File: config.mk
export PLATFORM = ihp-sg13g2
export DESIGN_NAME = request_latch4
export DESIGN_NICKNAME = d
export VERILOG_FILES = /design/src/rtl/request_latch4.sv
export SDC_FILE = /design/constraint.sdc
export NUM_CORES = 1
export LEC_CHECK = 0
export BUFFER_PORTS_ARGS = -buffer_cell sg13g2_buf_1
export CORE_MARGIN = 20
export CORE_UTILIZATION = 40
export CTS_CLUSTER_DIAMETER = 100
export CTS_CLUSTER_SIZE = 6
export DETAILED_ROUTE_END_ITERATION = 10
export HOLD_SLACK_MARGIN = 0.1
export PLACE_DENSITY = 0.67
export SKIP_CTS_REPAIR_TIMING = 1
export SLEW_MARGIN = 20
export SYNTH_ARGS = -nofsm -noshare
export SYNTH_HDL_FRONTEND = slang
export SYNTH_SLANG_ARGS = --single-unit
File: constraint.sdc
create_clock -name CLK -period 1.6 [get_ports CLK]
set_clock_uncertainty 0.05 [all_clocks]
set_input_delay 0.32 -clock CLK [delete_from_list [all_inputs] [get_ports CLK]]
set_output_delay 0.32 -clock CLK [all_outputs]
set_load 0.1 [all_outputs]
File: src/rtl/request_latch4.sv
// Request front end: per-channel synchroniser, lockout debounce and rising-edge
// detect feeding a sticky pending vector that the consumer clears by index.
module request_latch4 #(
  parameter  int WIDTH        = 4,
  parameter  int SYNC_STAGES  = 2,
  parameter  int LOCKOUT_BITS = 16,
  localparam int IDX_W        = (WIDTH > 1) ? $clog2(WIDTH) : 1
) (
  input  logic             CLK,
  input  logic             RESETN,
  input  logic [WIDTH-1:0] I,
  output logic [WIDTH-1:0] O,
  output logic             VALID,
  input  logic             ACK,
  input  logic [IDX_W-1:0] ACK_IDX,
  output logic             OVERRUN
);

  logic [WIDTH-1:0]        sync_q [SYNC_STAGES];
  logic [WIDTH-1:0]        hist_q;
  logic [LOCKOUT_BITS-1:0] cnt_q  [WIDTH];
  logic [WIDTH-1:0]        pend_q;
  logic                    valid_q;
  logic                    ovr_q;

  logic [WIDTH-1:0]        rise;
  logic [WIDTH-1:0]        acc;
  logic [WIDTH-1:0]        clr;
  logic [WIDTH-1:0]        pend_d;

  always_ff @(posedge CLK or negedge RESETN) begin
    if (!RESETN) begin
      for (int unsigned i = 0; i < SYNC_STAGES; i++) sync_q[i] <= '0;
      hist_q <= '0;
    end else begin
      sync_q[0] <= I;
      for (int unsigned i = 1; i < SYNC_STAGES; i++) sync_q[i] <= sync_q[i-1];
      hist_q <= sync_q[SYNC_STAGES-1];
    end
  end

  always_comb begin
    rise = sync_q[SYNC_STAGES-1] & ~hist_q;
    acc  = '0;
    clr  = '0;
    for (int unsigned k = 0; k < WIDTH; k++) begin
      acc[k] = rise[k] && (cnt_q[k] == '0);
      // ACK_IDX values >= WIDTH match no channel and so clear nothing
      clr[k] = ACK && (ACK_IDX == IDX_W'(k));
    end
    pend_d = acc | (pend_q & ~clr);
  end

  always_ff @(posedge CLK or negedge RESETN) begin
    if (!RESETN) begin
      for (int unsigned k = 0; k < WIDTH; k++) cnt_q[k] <= '0;
    end else begin
      for (int unsigned k = 0; k < WIDTH; k++) begin
        if (acc[k])
          cnt_q[k] <= '1;
        else if (cnt_q[k] != '0)
          cnt_q[k] <= cnt_q[k] - 1'b1;
      end
    end
  end

  always_ff @(posedge CLK or negedge RESETN) begin
    if (!RESETN) begin
      pend_q  <= '0;
      valid_q <= 1'b0;
      ovr_q   <= 1'b0;
    end else begin
      pend_q  <= pend_d;
      valid_q <= |pend_d;
      ovr_q   <= |(acc & pend_q & ~clr);
    end
  end

  assign O       = pend_q;
  assign VALID   = valid_q;
  assign OVERRUN = ovr_q;

endmodule

# --- Yosys cells after proc, flatten, opt, wreduce, memory -nomap -nowiden ---
# Cells that the tools add are included.
op_classes:
  addsub: 4
  n_eq_ne: 3
  mux: 8
  bitwise: 7
  n_reduce_logical: 23
ops:
  columns: ["op", "n"]
  rows:
  - ["16-bit two-way mux", 8]
  - ["16-bit logical NOT", 4]
  - ["16-bit nonzero test", 4]
  - ["16-bit by 1-bit subtractor with 16-bit output (second input constant)", 4]
  - ["4-bit AND", 4]
  - ["1-bit logical AND", 8]
  - ["4-bit NOT", 2]
  - ["2-bit nonzero test", 4]
  - ["4-bit OR reduction", 2]
  - ["2-bit equality test (second input constant)", 2]
  - ["4-bit bitwise OR", 1]
  - ["2-bit by 1-bit equality test with 1-bit output (second input constant)", 1]
  - ["2-bit logical NOT", 1]
totals:
  regBits: 82
  input_bits: 9
  word_cells: 55

# --- Longest topological paths before layout ---
# Gate-level depths: netlist of run 1.
logic_depth:
  ltp_word: 6
  mapped_depth: 6

# --- Worst setup path after synthesis of run 1 ---
# OpenSTA, ideal clock, no wires.
synth_timing:
  kind: "reg2reg"
  from: "register cnt_q[48] (netlist bit)"
  to: "register ovr_q, in the netlist OVERRUN"
  arrival_ps: 1005
  t_required_ps: 1434
  setup_slack_ps: 429
  path_stages_with_launch: 7
  n_path_buf: 1
  cell_sequence: "dfrbpq_1 nor4_2 nand4_1 buf_4 or4_1 nor2_1 or4_1"
synth_via:
  elab_chain_cells: 5
synth_rtl:
  columns: ["item", "line_no", "rtl"]
  rows:
  - ["start, declared", "21", "logic [LOCKOUT_BITS-1:0] cnt_q [WIDTH];"]
  - ["start signal, assigned by index", "62", "cnt_q[k] <= cnt_q[k] - 1'b1;"]
  - ["16-bit logical NOT", "47", "acc[k] = rise[k] && (cnt_q[k] == '0);"]
  - ["1-bit logical AND", "47", null]
  - ["4-bit AND (2 in a row)", "75", "ovr_q <= |(acc & pend_q & ~clr);"]
  - ["4-bit OR reduction", "75", null]
  - ["end signal, assigned", "75", null]
  - ["end, declared", "24", "logic ovr_q;"]
# Every way passes these cells.
# A chain may end at the register's enable or synchronous reset.

# --- Worst setup path in the final report of run 1 ---
layout_timing:
  from: "register cnt_q[0] (netlist bit)"
  to: "register valid_q, in the netlist VALID"
layout_via:
  elab_chain_cells: 4
layout_rtl:
  columns: ["item", "line_no", "rtl"]
  rows:
  - ["16-bit logical NOT", "47", null]
  - ["1-bit logical AND", "47", null]
  - ["4-bit bitwise OR", "51", "pend_d = acc | (pend_q & ~clr);"]
  - ["via pend_d[3]", "29", "logic [WIDTH-1:0] pend_d;"]
  - ["4-bit OR reduction", "74", "valid_q <= |pend_d;"]
  - ["end signal, assigned", "74", null]
  - ["end, declared", "23", "logic valid_q;"]
# The timed path passes the listed nets, and every way through them passes these cells.

==> results of run 1 <==
-- cell usage after synthesis, types with 3 or more instances --
library cell,instances,area (sq um)
a21o_1,10,127.0
a21oi_1,3,27.22
dfrbpq_1,82,4017
inv_1,5,27.22
nand2_1,27,196.0
nand2b_1,15,136.1
nand3_1,9,81.65
nor2_1,24,174.2
nor2_2,5,54.43
nor2b_1,4,36.29
nor3_1,13,117.9
nor3_2,5,81.65
nor4_1,8,87.09
nor4_2,6,130.6
o21ai_1,39,353.8
or2_1,13,117.9
or3_1,3,38.10
or4_1,8,116.1
xnor2_1,4,58.06
xor2_1,14,203.2
-- power by group through the flow --
stage	Clock [mW]	Sequential (mW)	Combinational (mW)
3_5_place_dp	0	3.73	0.516
6_report	1.31	3.70	0.524
3_3_place_gp	0	3.71	0.507
2_1_floorplan	0	3.67	0.406
5_1_grt	1.42	3.75	0.597
4_1_cts	1.35	3.70	0.524
-- logic make-up after synthesis --
kind of cell | share of synthesized area, %
AND/OR/NAND/NOR | 23.25
flip-flops | 63.08
AO/OA/AOI/OAI | 7.977
XOR/XNOR | 4.103
buffers and inverters | 1.026
multiplexers | 0.5698
-- path summary, 6_finish.rpt --
kind / startpoint / to / slack [ps] / cells after the start
max: cnt_q[0] / VALID / 250 / 5
min reg2reg: sync_q[7] / sync_q[3] / 140 / 0
max in group asynchronous: RESETN / cnt_q[5] / 840 / 3
min: sync_q[7] / sync_q[3] / 140 / 0
max reg2reg: cnt_q[0] / VALID / 250 / 5
min in group asynchronous: RESETN / O[0] / 310 / 2
-- flip-flops by register name (all words and copies together) (netlist names) --
register	cells
VALID	1
cnt_q	64
OVERRUN	1
hist_q	4
O	4
sync_q	8
-- metal layers --
layer	global-route usage, %	up-vias	wire [um]
Metal5	0	-	0
Metal4	0	0	72
Metal3	6.904	23	3639
Metal2	10.32	1062	4457
Metal1	-	1271	-
-- cell type report --
type | instances | area (sq um)
repair buffers | 35 | 308.4
inverters | 5 | 27.22
clock inverters | 14 | 76.20
clock buffers | 17 | 391.9
fillers | 861 | 8105
flip-flops and latches | 82 | 4017
multi-input cells | 222 | 2286
-- critical path: cells and delay by family, from the launching register on --
kind / cells / cell delay [ps]
compound gates: 1 / 190
flops: 1 / 200
simple gates: 4 / 800
==> summary.txt, run 1 <==
Outcome = finished with violations
Violated checks = max-fanout violations
Reg power frac = 66.9%
Total track usage = 4.211%
Die Span Y = 166.2 um
Chip width = 166.2 um
TritonCTS Sinks = 82
Pwr Density = 779.5 nW/um^2
Number of H-tree levels = 4
Leakage power = 548.3 nW
Max Cap Viol = 0
CP endpoint kind = flip-flop
Most used cell, CP = or4_1
F_max = 740.0 MHz
Cell Count, Final, Fillers Out = 375
TritonCTS buffer count = 17
Worst skew pair latency = 330 ps
Clock power frac = 23.7%
Mapped Nets = 321
Crit path max fanout = 8
Core region area = 15210 sq um
Slew Viols, Final = 0
CTS tree = built
Largest net degree at the start of global routing = 17
Worst Hold Class = reg2reg
Post-DP HPWL = 6081 um
Global route overflow = 0
Placed Cells = 340
Final Hold Violating Endpoints = 0
Routed wire length = 8170 um
Total Nets Final = 372
Prevailing post-synth register cell = dfrbpq_1
Sw Pwr = 1.069 mW
Critical path cell sequence = or4_1 -> nor2b_1 -> nand3_1 -> o21ai_1 -> or4_1
Setup ws final = 248.7 ps
Share of cells above drive strength 1 = 10.13%
Initial antenna violation count = 0
Design Power = 5.540 mW
Max stage delay on crit path = 280 ps
Critical path arrival = 1520 ps
Pre-CTS setup slack = 290.9 ps
IO Port Bufs = 14
Internal power = 4.470 mW
Clk slew on worst S/H paths = 30 ps
Logic pwr share = 9.5%
GPL Wtd Cong = 0.4896
Unrepaired setup endpoints after global routing = false
Routed vias = 2356
Post-synthesis sequential area ratio = 63.08%
Final Setup Violations = 0
Iteration-0 DRC Markers = 128
I/O pin cnt = 15
Maximum vdd drop = 9.937 mV
CTS max path bufs = 2
Worst Setup Path Type = reg2reg
Hold Slack = 143.6 ps
Placed Area = 6574 sq um
Max-fanout violation count = 1
Final TNS setup = 0 ps
Vias per cell = 6.283
ANT nets after route = 0
Mapped Area = 6369 sq um
CP Data Required Time = 1760 ps
Critical path's slowest cell = or4_1
Netlist cell types = 29
Post-route DRC = 0
CTS Root Cell = buf_4
Avg Inst Size Synth = 20.41 sq um
First-pass GRT wire length = 13660 um
Drt pass-1 iters = 4
Yosys reg bits = 82
Finished Core Util = 46.72%
Period minus WS final = 1351 ps
Synth Instances = 312
Switching part of the total power = 19.30%
Post-route cell area = 7107 sq um
Wire per inst = 21.79 um
Num tapcells = 0
Worst Tran Pin Value = 423.2 ps
Vias in the first global route = 2401
Row count = 32
Antenna diode count = 0
Synth warnings = 1
CP startpoint kind = flip-flop
Area delta synth->final = 11.60%
Slew headroom = 83.12%
Most frequent cells in the layout = dfrbpq_1 (82), o21ai_1 (39), buf_1 (29)
Period utilization = 84.45%
Initial Utilization = 41.87%
DIE AREA = 27620 sq um
Most common library cell in the layout ignoring fill and taps = dfrbpq_1
Power figures use the tool's default switching activity.
==> run 2: changes to the inputs <==
Clock period 1.6 ns to 1.3 ns, I/O delays scaled along.
==> summary.txt, run 2 (synthesis results as in run 1) <==
Unrepaired setup endpoints after global routing = true
Period utilization = 98.11%
Vias in the first global route = 2454
Clk slew on worst S/H paths = 30 ps
CP startpoint kind = flip-flop
Max-fanout violation count = 1
Initial antenna violation count = 0
Crit path max fanout = 4
Die Span Y = 166.2 um
CP endpoint kind = flip-flop
Clock power frac = 23.3%
Row count = 32
Maximum vdd drop = 9.043 mV
Most frequent cells in the layout = dfrbpq_1 (78), buf_1 (46), o21ai_1 (39)
DIE AREA = 27620 sq um
Reg power frac = 66.0%
Drt pass-1 iters = 4
Worst Setup Path Type = reg2reg
Post-route DRC = 0
ANT nets after route = 0
Wire length on Metal2 = 4846 um
Global route overflow = 0
F_max = 784.0 MHz
Outcome = finished with violations
Metal3 WL post-DR = 3698 um
Design Power = 6.900 mW
Violated checks = max-fanout violations
Number of H-tree levels = 4
Chip width = 166.2 um
Largest net degree at the start of global routing = 17
Fillcell total = 844
Most common library cell in the layout ignoring fill and taps = dfrbpq_1
Share of cells above drive strength 1 = 14.32%
Slew Viols, Final = 0
Num tapcells = 0
Critical path arrival = 1430 ps
Worst skew pair latency = 340 ps
TritonCTS buffer count = 17
Wire per inst = 21.35 um
Largest regs = cnt_q x64, sync_q x8
Placed Area = 6721 sq um
Worst Tran Pin Value = 433.6 ps
First-pass GRT wire length = 14180 um
Vias per cell = 6.025
R2R Setup Slk = 20 ps
Leakage power = 534.1 nW
Worst Hold Class = reg2reg
Area delta synth->final = 16.04%
Max reg flops = 64
Switching part of the total power = 19.48%
Max Cap Viol = 0
Placed Cells = 356
I/O pin cnt = 15
Final Hold Violating Endpoints = 0
TritonCTS Sinks = 82
GPL Wtd Cong = 0.4885
Multi-input logic area = 2301 sq um
Reg with most FFs = cnt_q
Metal4 wire length = 100 um
CTS tree = built
Max layer used = Metal4
FF+latch area = 4024 sq um
Finished Core Util = 48.58%
CTS Root Cell = buf_4
Post-DP HPWL = 6396 um
Sw Pwr = 1.344 mW
Post-route cell area = 7390 sq um
Routed vias = 2440
Total Nets Final = 402
Final TNS setup = 0 ps
Logic pwr share = 10.7%
Routed wire length = 8646 um
CTS max path bufs = 2
Core region area = 15210 sq um
CP Data Required Time = 1460 ps
Pwr Density = 933.7 nW/um^2
Internal power = 5.555 mW
Antenna diode count = 0
IO Port Bufs = 14
Slew headroom = 82.71%
Final Setup Violations = 0
Cell Count, Final, Fillers Out = 405
Iteration-0 DRC Markers = 107
Total track usage = 4.423%
Period minus WS final = 1275 ps
Initial Utilization = 41.87%
-- run 2: changes by cell type in the layout (fill, tap and decap cells not counted) --
| cell | change |
|---|---|
| dfrbpq_1 | -4 |
| nor2b_2 | +1 |
| dfrbpq_2 | +4 |
| nand2_2 | +1 |
| nor2b_1 | -1 |
| buf_2 | +11 |
| nand2_1 | -1 |
| buf_1 | +17 |
| buf_4 | +1 |
| nor3_1 | -1 |
| buf_8 | +1 |
| nor3_2 | +1 |
-- run 2: power groups by stage --
stage	registers (mW)	logic [mW]	clock network (mW)
after floorplan	4.51	0.499	0
after global placement	4.56	0.679	0
after detailed placement	4.58	0.705	0
after CTS	4.54	0.713	1.64
after global routing	4.62	0.832	1.74
final	4.55	0.738	1.61
-- run 2: final timing paths --
check                       endpoint  depth (start not counted)  startpoint
setup / recovery           cnt_q[42]                          6   cnt_q[35]
hold / removal             sync_q[1]                          0   sync_q[5]
setup reg to reg           cnt_q[42]                          6   cnt_q[35]
hold reg to reg            sync_q[1]                          0   sync_q[5]
max in group asynchronous  cnt_q[44]                          3      RESETN
min in group asynchronous  cnt_q[57]                          1      RESETN
-- run 2: critical path, stage by stage (launching register included) --
cell      delay, ps
dfrbpq_2        180
or4_1           260
nor3_2          170
o21ai_1         100
buf_2           110
nor4_2          160
xor2_1          120
-- run 2: layout make-up --
type	instances	share of cell area (%)
clock buffer	17	5.303
clock inverter	14	1.031
inverter	5	0.3683
multi-input combinational	222	31.13
sequential	82	54.46
timing repair buffer	65	7.709
-- run 2: through the flow --
| stage | hold WS [ps] | setup WS, ps |
|---|---|---|
| after floorplan | 133.6 | 129.1 |
| after CTS | -60.72 | 13.43 |
| final | 142.8 | 24.51 |
| after detailed placement | 134.2 | 18.98 |
| after global routing | 143.0 | -35.76 |
| after global placement | 133.9 | 59.76 |
-- run 2: metal layers --
layer | GRT usage, % | up-vias
Metal5 | 0 | -
Metal4 | 0 | 0
Metal3 | 6.879 | 20
Metal2 | 11.33 | 1091
Metal1 | - | 1329
==> run 3: changes to the inputs <==
==> constraint.sdc (replaced) <==
create_clock -name CLK -period 1.3 [get_ports CLK]
set_clock_uncertainty 0.05 [all_clocks]
set_input_delay 0.065 -clock CLK [delete_from_list [all_inputs] [get_ports CLK]]
set_output_delay 0.065 -clock CLK [all_outputs]
set_load 0.1 [all_outputs]
==> summary.txt, run 3 (synthesis results as in run 1) <==
TritonCTS Sinks = 82
Logic pwr share = 10.2%
F_max = 800.5 MHz
Design Power = 6.863 mW
Reg with most FFs = cnt_q
Setup ws final = 50.84 ps
Largest net degree at the start of global routing = 17
Num tapcells = 0
Worst Tran Pin Value = 429.4 ps
Pre-CTS setup slack = 46.24 ps
Final Hold Violating Endpoints = 0
Max-fanout violation count = 1
CP endpoint kind = flip-flop
Internal power = 5.541 mW
Sw Pwr = 1.322 mW
Die Span Y = 166.2 um
Vias in the first global route = 2422
CTS tree = built
Drt pass-1 iters = 4
Share of cells above drive strength 1 = 10.59%
Global route overflow = 0
Launching point of the worst reg2reg path = cnt_q[16]
Fillcell total = 853
I/O pin cnt = 15
Vias per cell = 6.007
R2R depth = 5
Post-DP HPWL = 6230 um
WHS Endpoint = sync_q[7]
Slew Viols, Final = 0
CTS max path bufs = 2
Critical path's slowest cell = dlygate4sd3_1
TritonCTS buffer count = 17
First-pass GRT wire length = 13770 um
Most common library cell in the layout ignoring fill and taps = dfrbpq_1
Worst skew pair latency = 330 ps
Critical path cell sequence = dlygate4sd3_1 -> buf_1 -> nand2b_1 -> o21ai_1 -> dlygate4sd3_1 -> nand2_2 -> or4_1
Max reg flops = 64
GPL Wtd Cong = 0.4908
DIE AREA = 27620 sq um
Reg power frac = 66.4%
R2R Setup Slk = 70 ps
Metal4 wire length = 111 um
Max Cap Viol = 0
Maximum vdd drop = 5.469 mV
Critical R2R Capture = cnt_q[27]
ANT nets after route = 0
Iteration-0 DRC Markers = 147
Outcome = finished with violations
Post-route DRC = 0
Antenna diode count = 0
Clock power frac = 23.4%
Switching part of the total power = 19.26%
Initial antenna violation count = 0
Violated checks = max-fanout violations
Leakage power = 532.3 nW
Core region area = 15210 sq um
Unrepaired setup endpoints after global routing = true
Chip width = 166.2 um
Wire per inst = 20.92 um
FF+latch area = 4021 sq um
Wire length on Metal2 = 4754 um
Initial Utilization = 41.87%
Hold path cells = 2
Crit path max fanout = 2
Finished Core Util = 48.58%
Most used cell, CP = dlygate4sd3_1
CTS Root Cell = buf_4
Routed wire length = 8492 um
Multi-input logic area = 2301 sq um
Pwr Density = 928.7 nW/um^2
Row count = 32
Number of H-tree levels = 4
Hold path start = I[3]
Total Nets Final = 403
Final Setup Violations = 0
IO Port Bufs = 14
Total track usage = 4.260%
Metal3 WL post-DR = 3626 um
Max stage delay on crit path = 420 ps
Largest regs = cnt_q x64, sync_q x8
Area delta synth->final = 16.04%
Most frequent cells in the layout = dfrbpq_1 (80), buf_1 (54), o21ai_1 (39)
Hold Slack = 139.1 ps
Slew headroom = 82.88%
CP Data Required Time = 1460 ps
Critical path arrival = 1400 ps
Clk slew on worst S/H paths = 30 ps
Worst Setup Path Type = in2reg
Period minus WS final = 1249 ps
CP startpoint kind = primary input
Routed vias = 2439
Period utilization = 96.09%
Worst Hold Class = in2reg
[run 3: changes by cell type in the layout (fill, tap and decap cells not counted), sizes merged]
| cell | previous run | this run |
|---|---|---|
| dlygate4sd3 | 4 | 10 |
| buf | 78 | 73 |
[run 3: final cells by class]
class                   instances  area share (%)
clock buffers                  17           5.303
clock inverters                14           1.031
inverters                       5          0.3683
multi-input cells             222           31.13
flip-flops and latches         82           54.41
repair buffers                 66           7.758
[run 3: power groups by stage]
stage          Clock [mW]  Sequential, mW  Combinational (mW)
5_1_grt              1.73            4.61               0.803
3_3_place_gp            0            4.56               0.656
4_1_cts              1.64            4.55               0.681
2_1_floorplan           0            4.51               0.499
3_5_place_dp            0            4.58               0.677
6_report             1.60            4.56               0.701
[run 3: worst max-delay path, delay by kind of cell]
| kind | cells | cell delay (ps) |
|---|---|---|
| AO/OA/AOI/OAI | 1 | 130 |
| buffers and inverters | 3 | 840 |
| AND/OR/NAND/NOR | 3 | 360 |
[run 3: how the worst max path moves through the flow]
stage / endpoint / from / slack, ps
floorplan: OVERRUN / cnt_q[48] / 130
global placement: cnt_q[30] / cnt_q[16] / 80
detailed placement: cnt_q[30] / cnt_q[16] / 50
CTS: cnt_q[30] / cnt_q[16] / 50
global route: cnt_q[44] / cnt_q[35] / -30
finish: VALID / ACK_IDX[1] / 50
[run 3: through the flow]
step / std cells / instance area [sq um] / setup TNS, ps
6_report: 406 / 7390 / 0
2_1_floorplan: 312 / 6369 / 0
5_1_grt: 406 / 7390 / -95.70
3_3_place_gp: 357 / 6682 / 0
4_1_cts: 388 / 7151 / 0
3_5_place_dp: 357 / 6682 / 0
[run 3: layer usage]
layer   track usage [%]  up-vias  share of wire [%]
Metal5                0        -                  0
Metal4                0        0                1.3
Metal3            6.817       37                 43
Metal2            10.66     1067                 56
Metal1                -     1335                  -
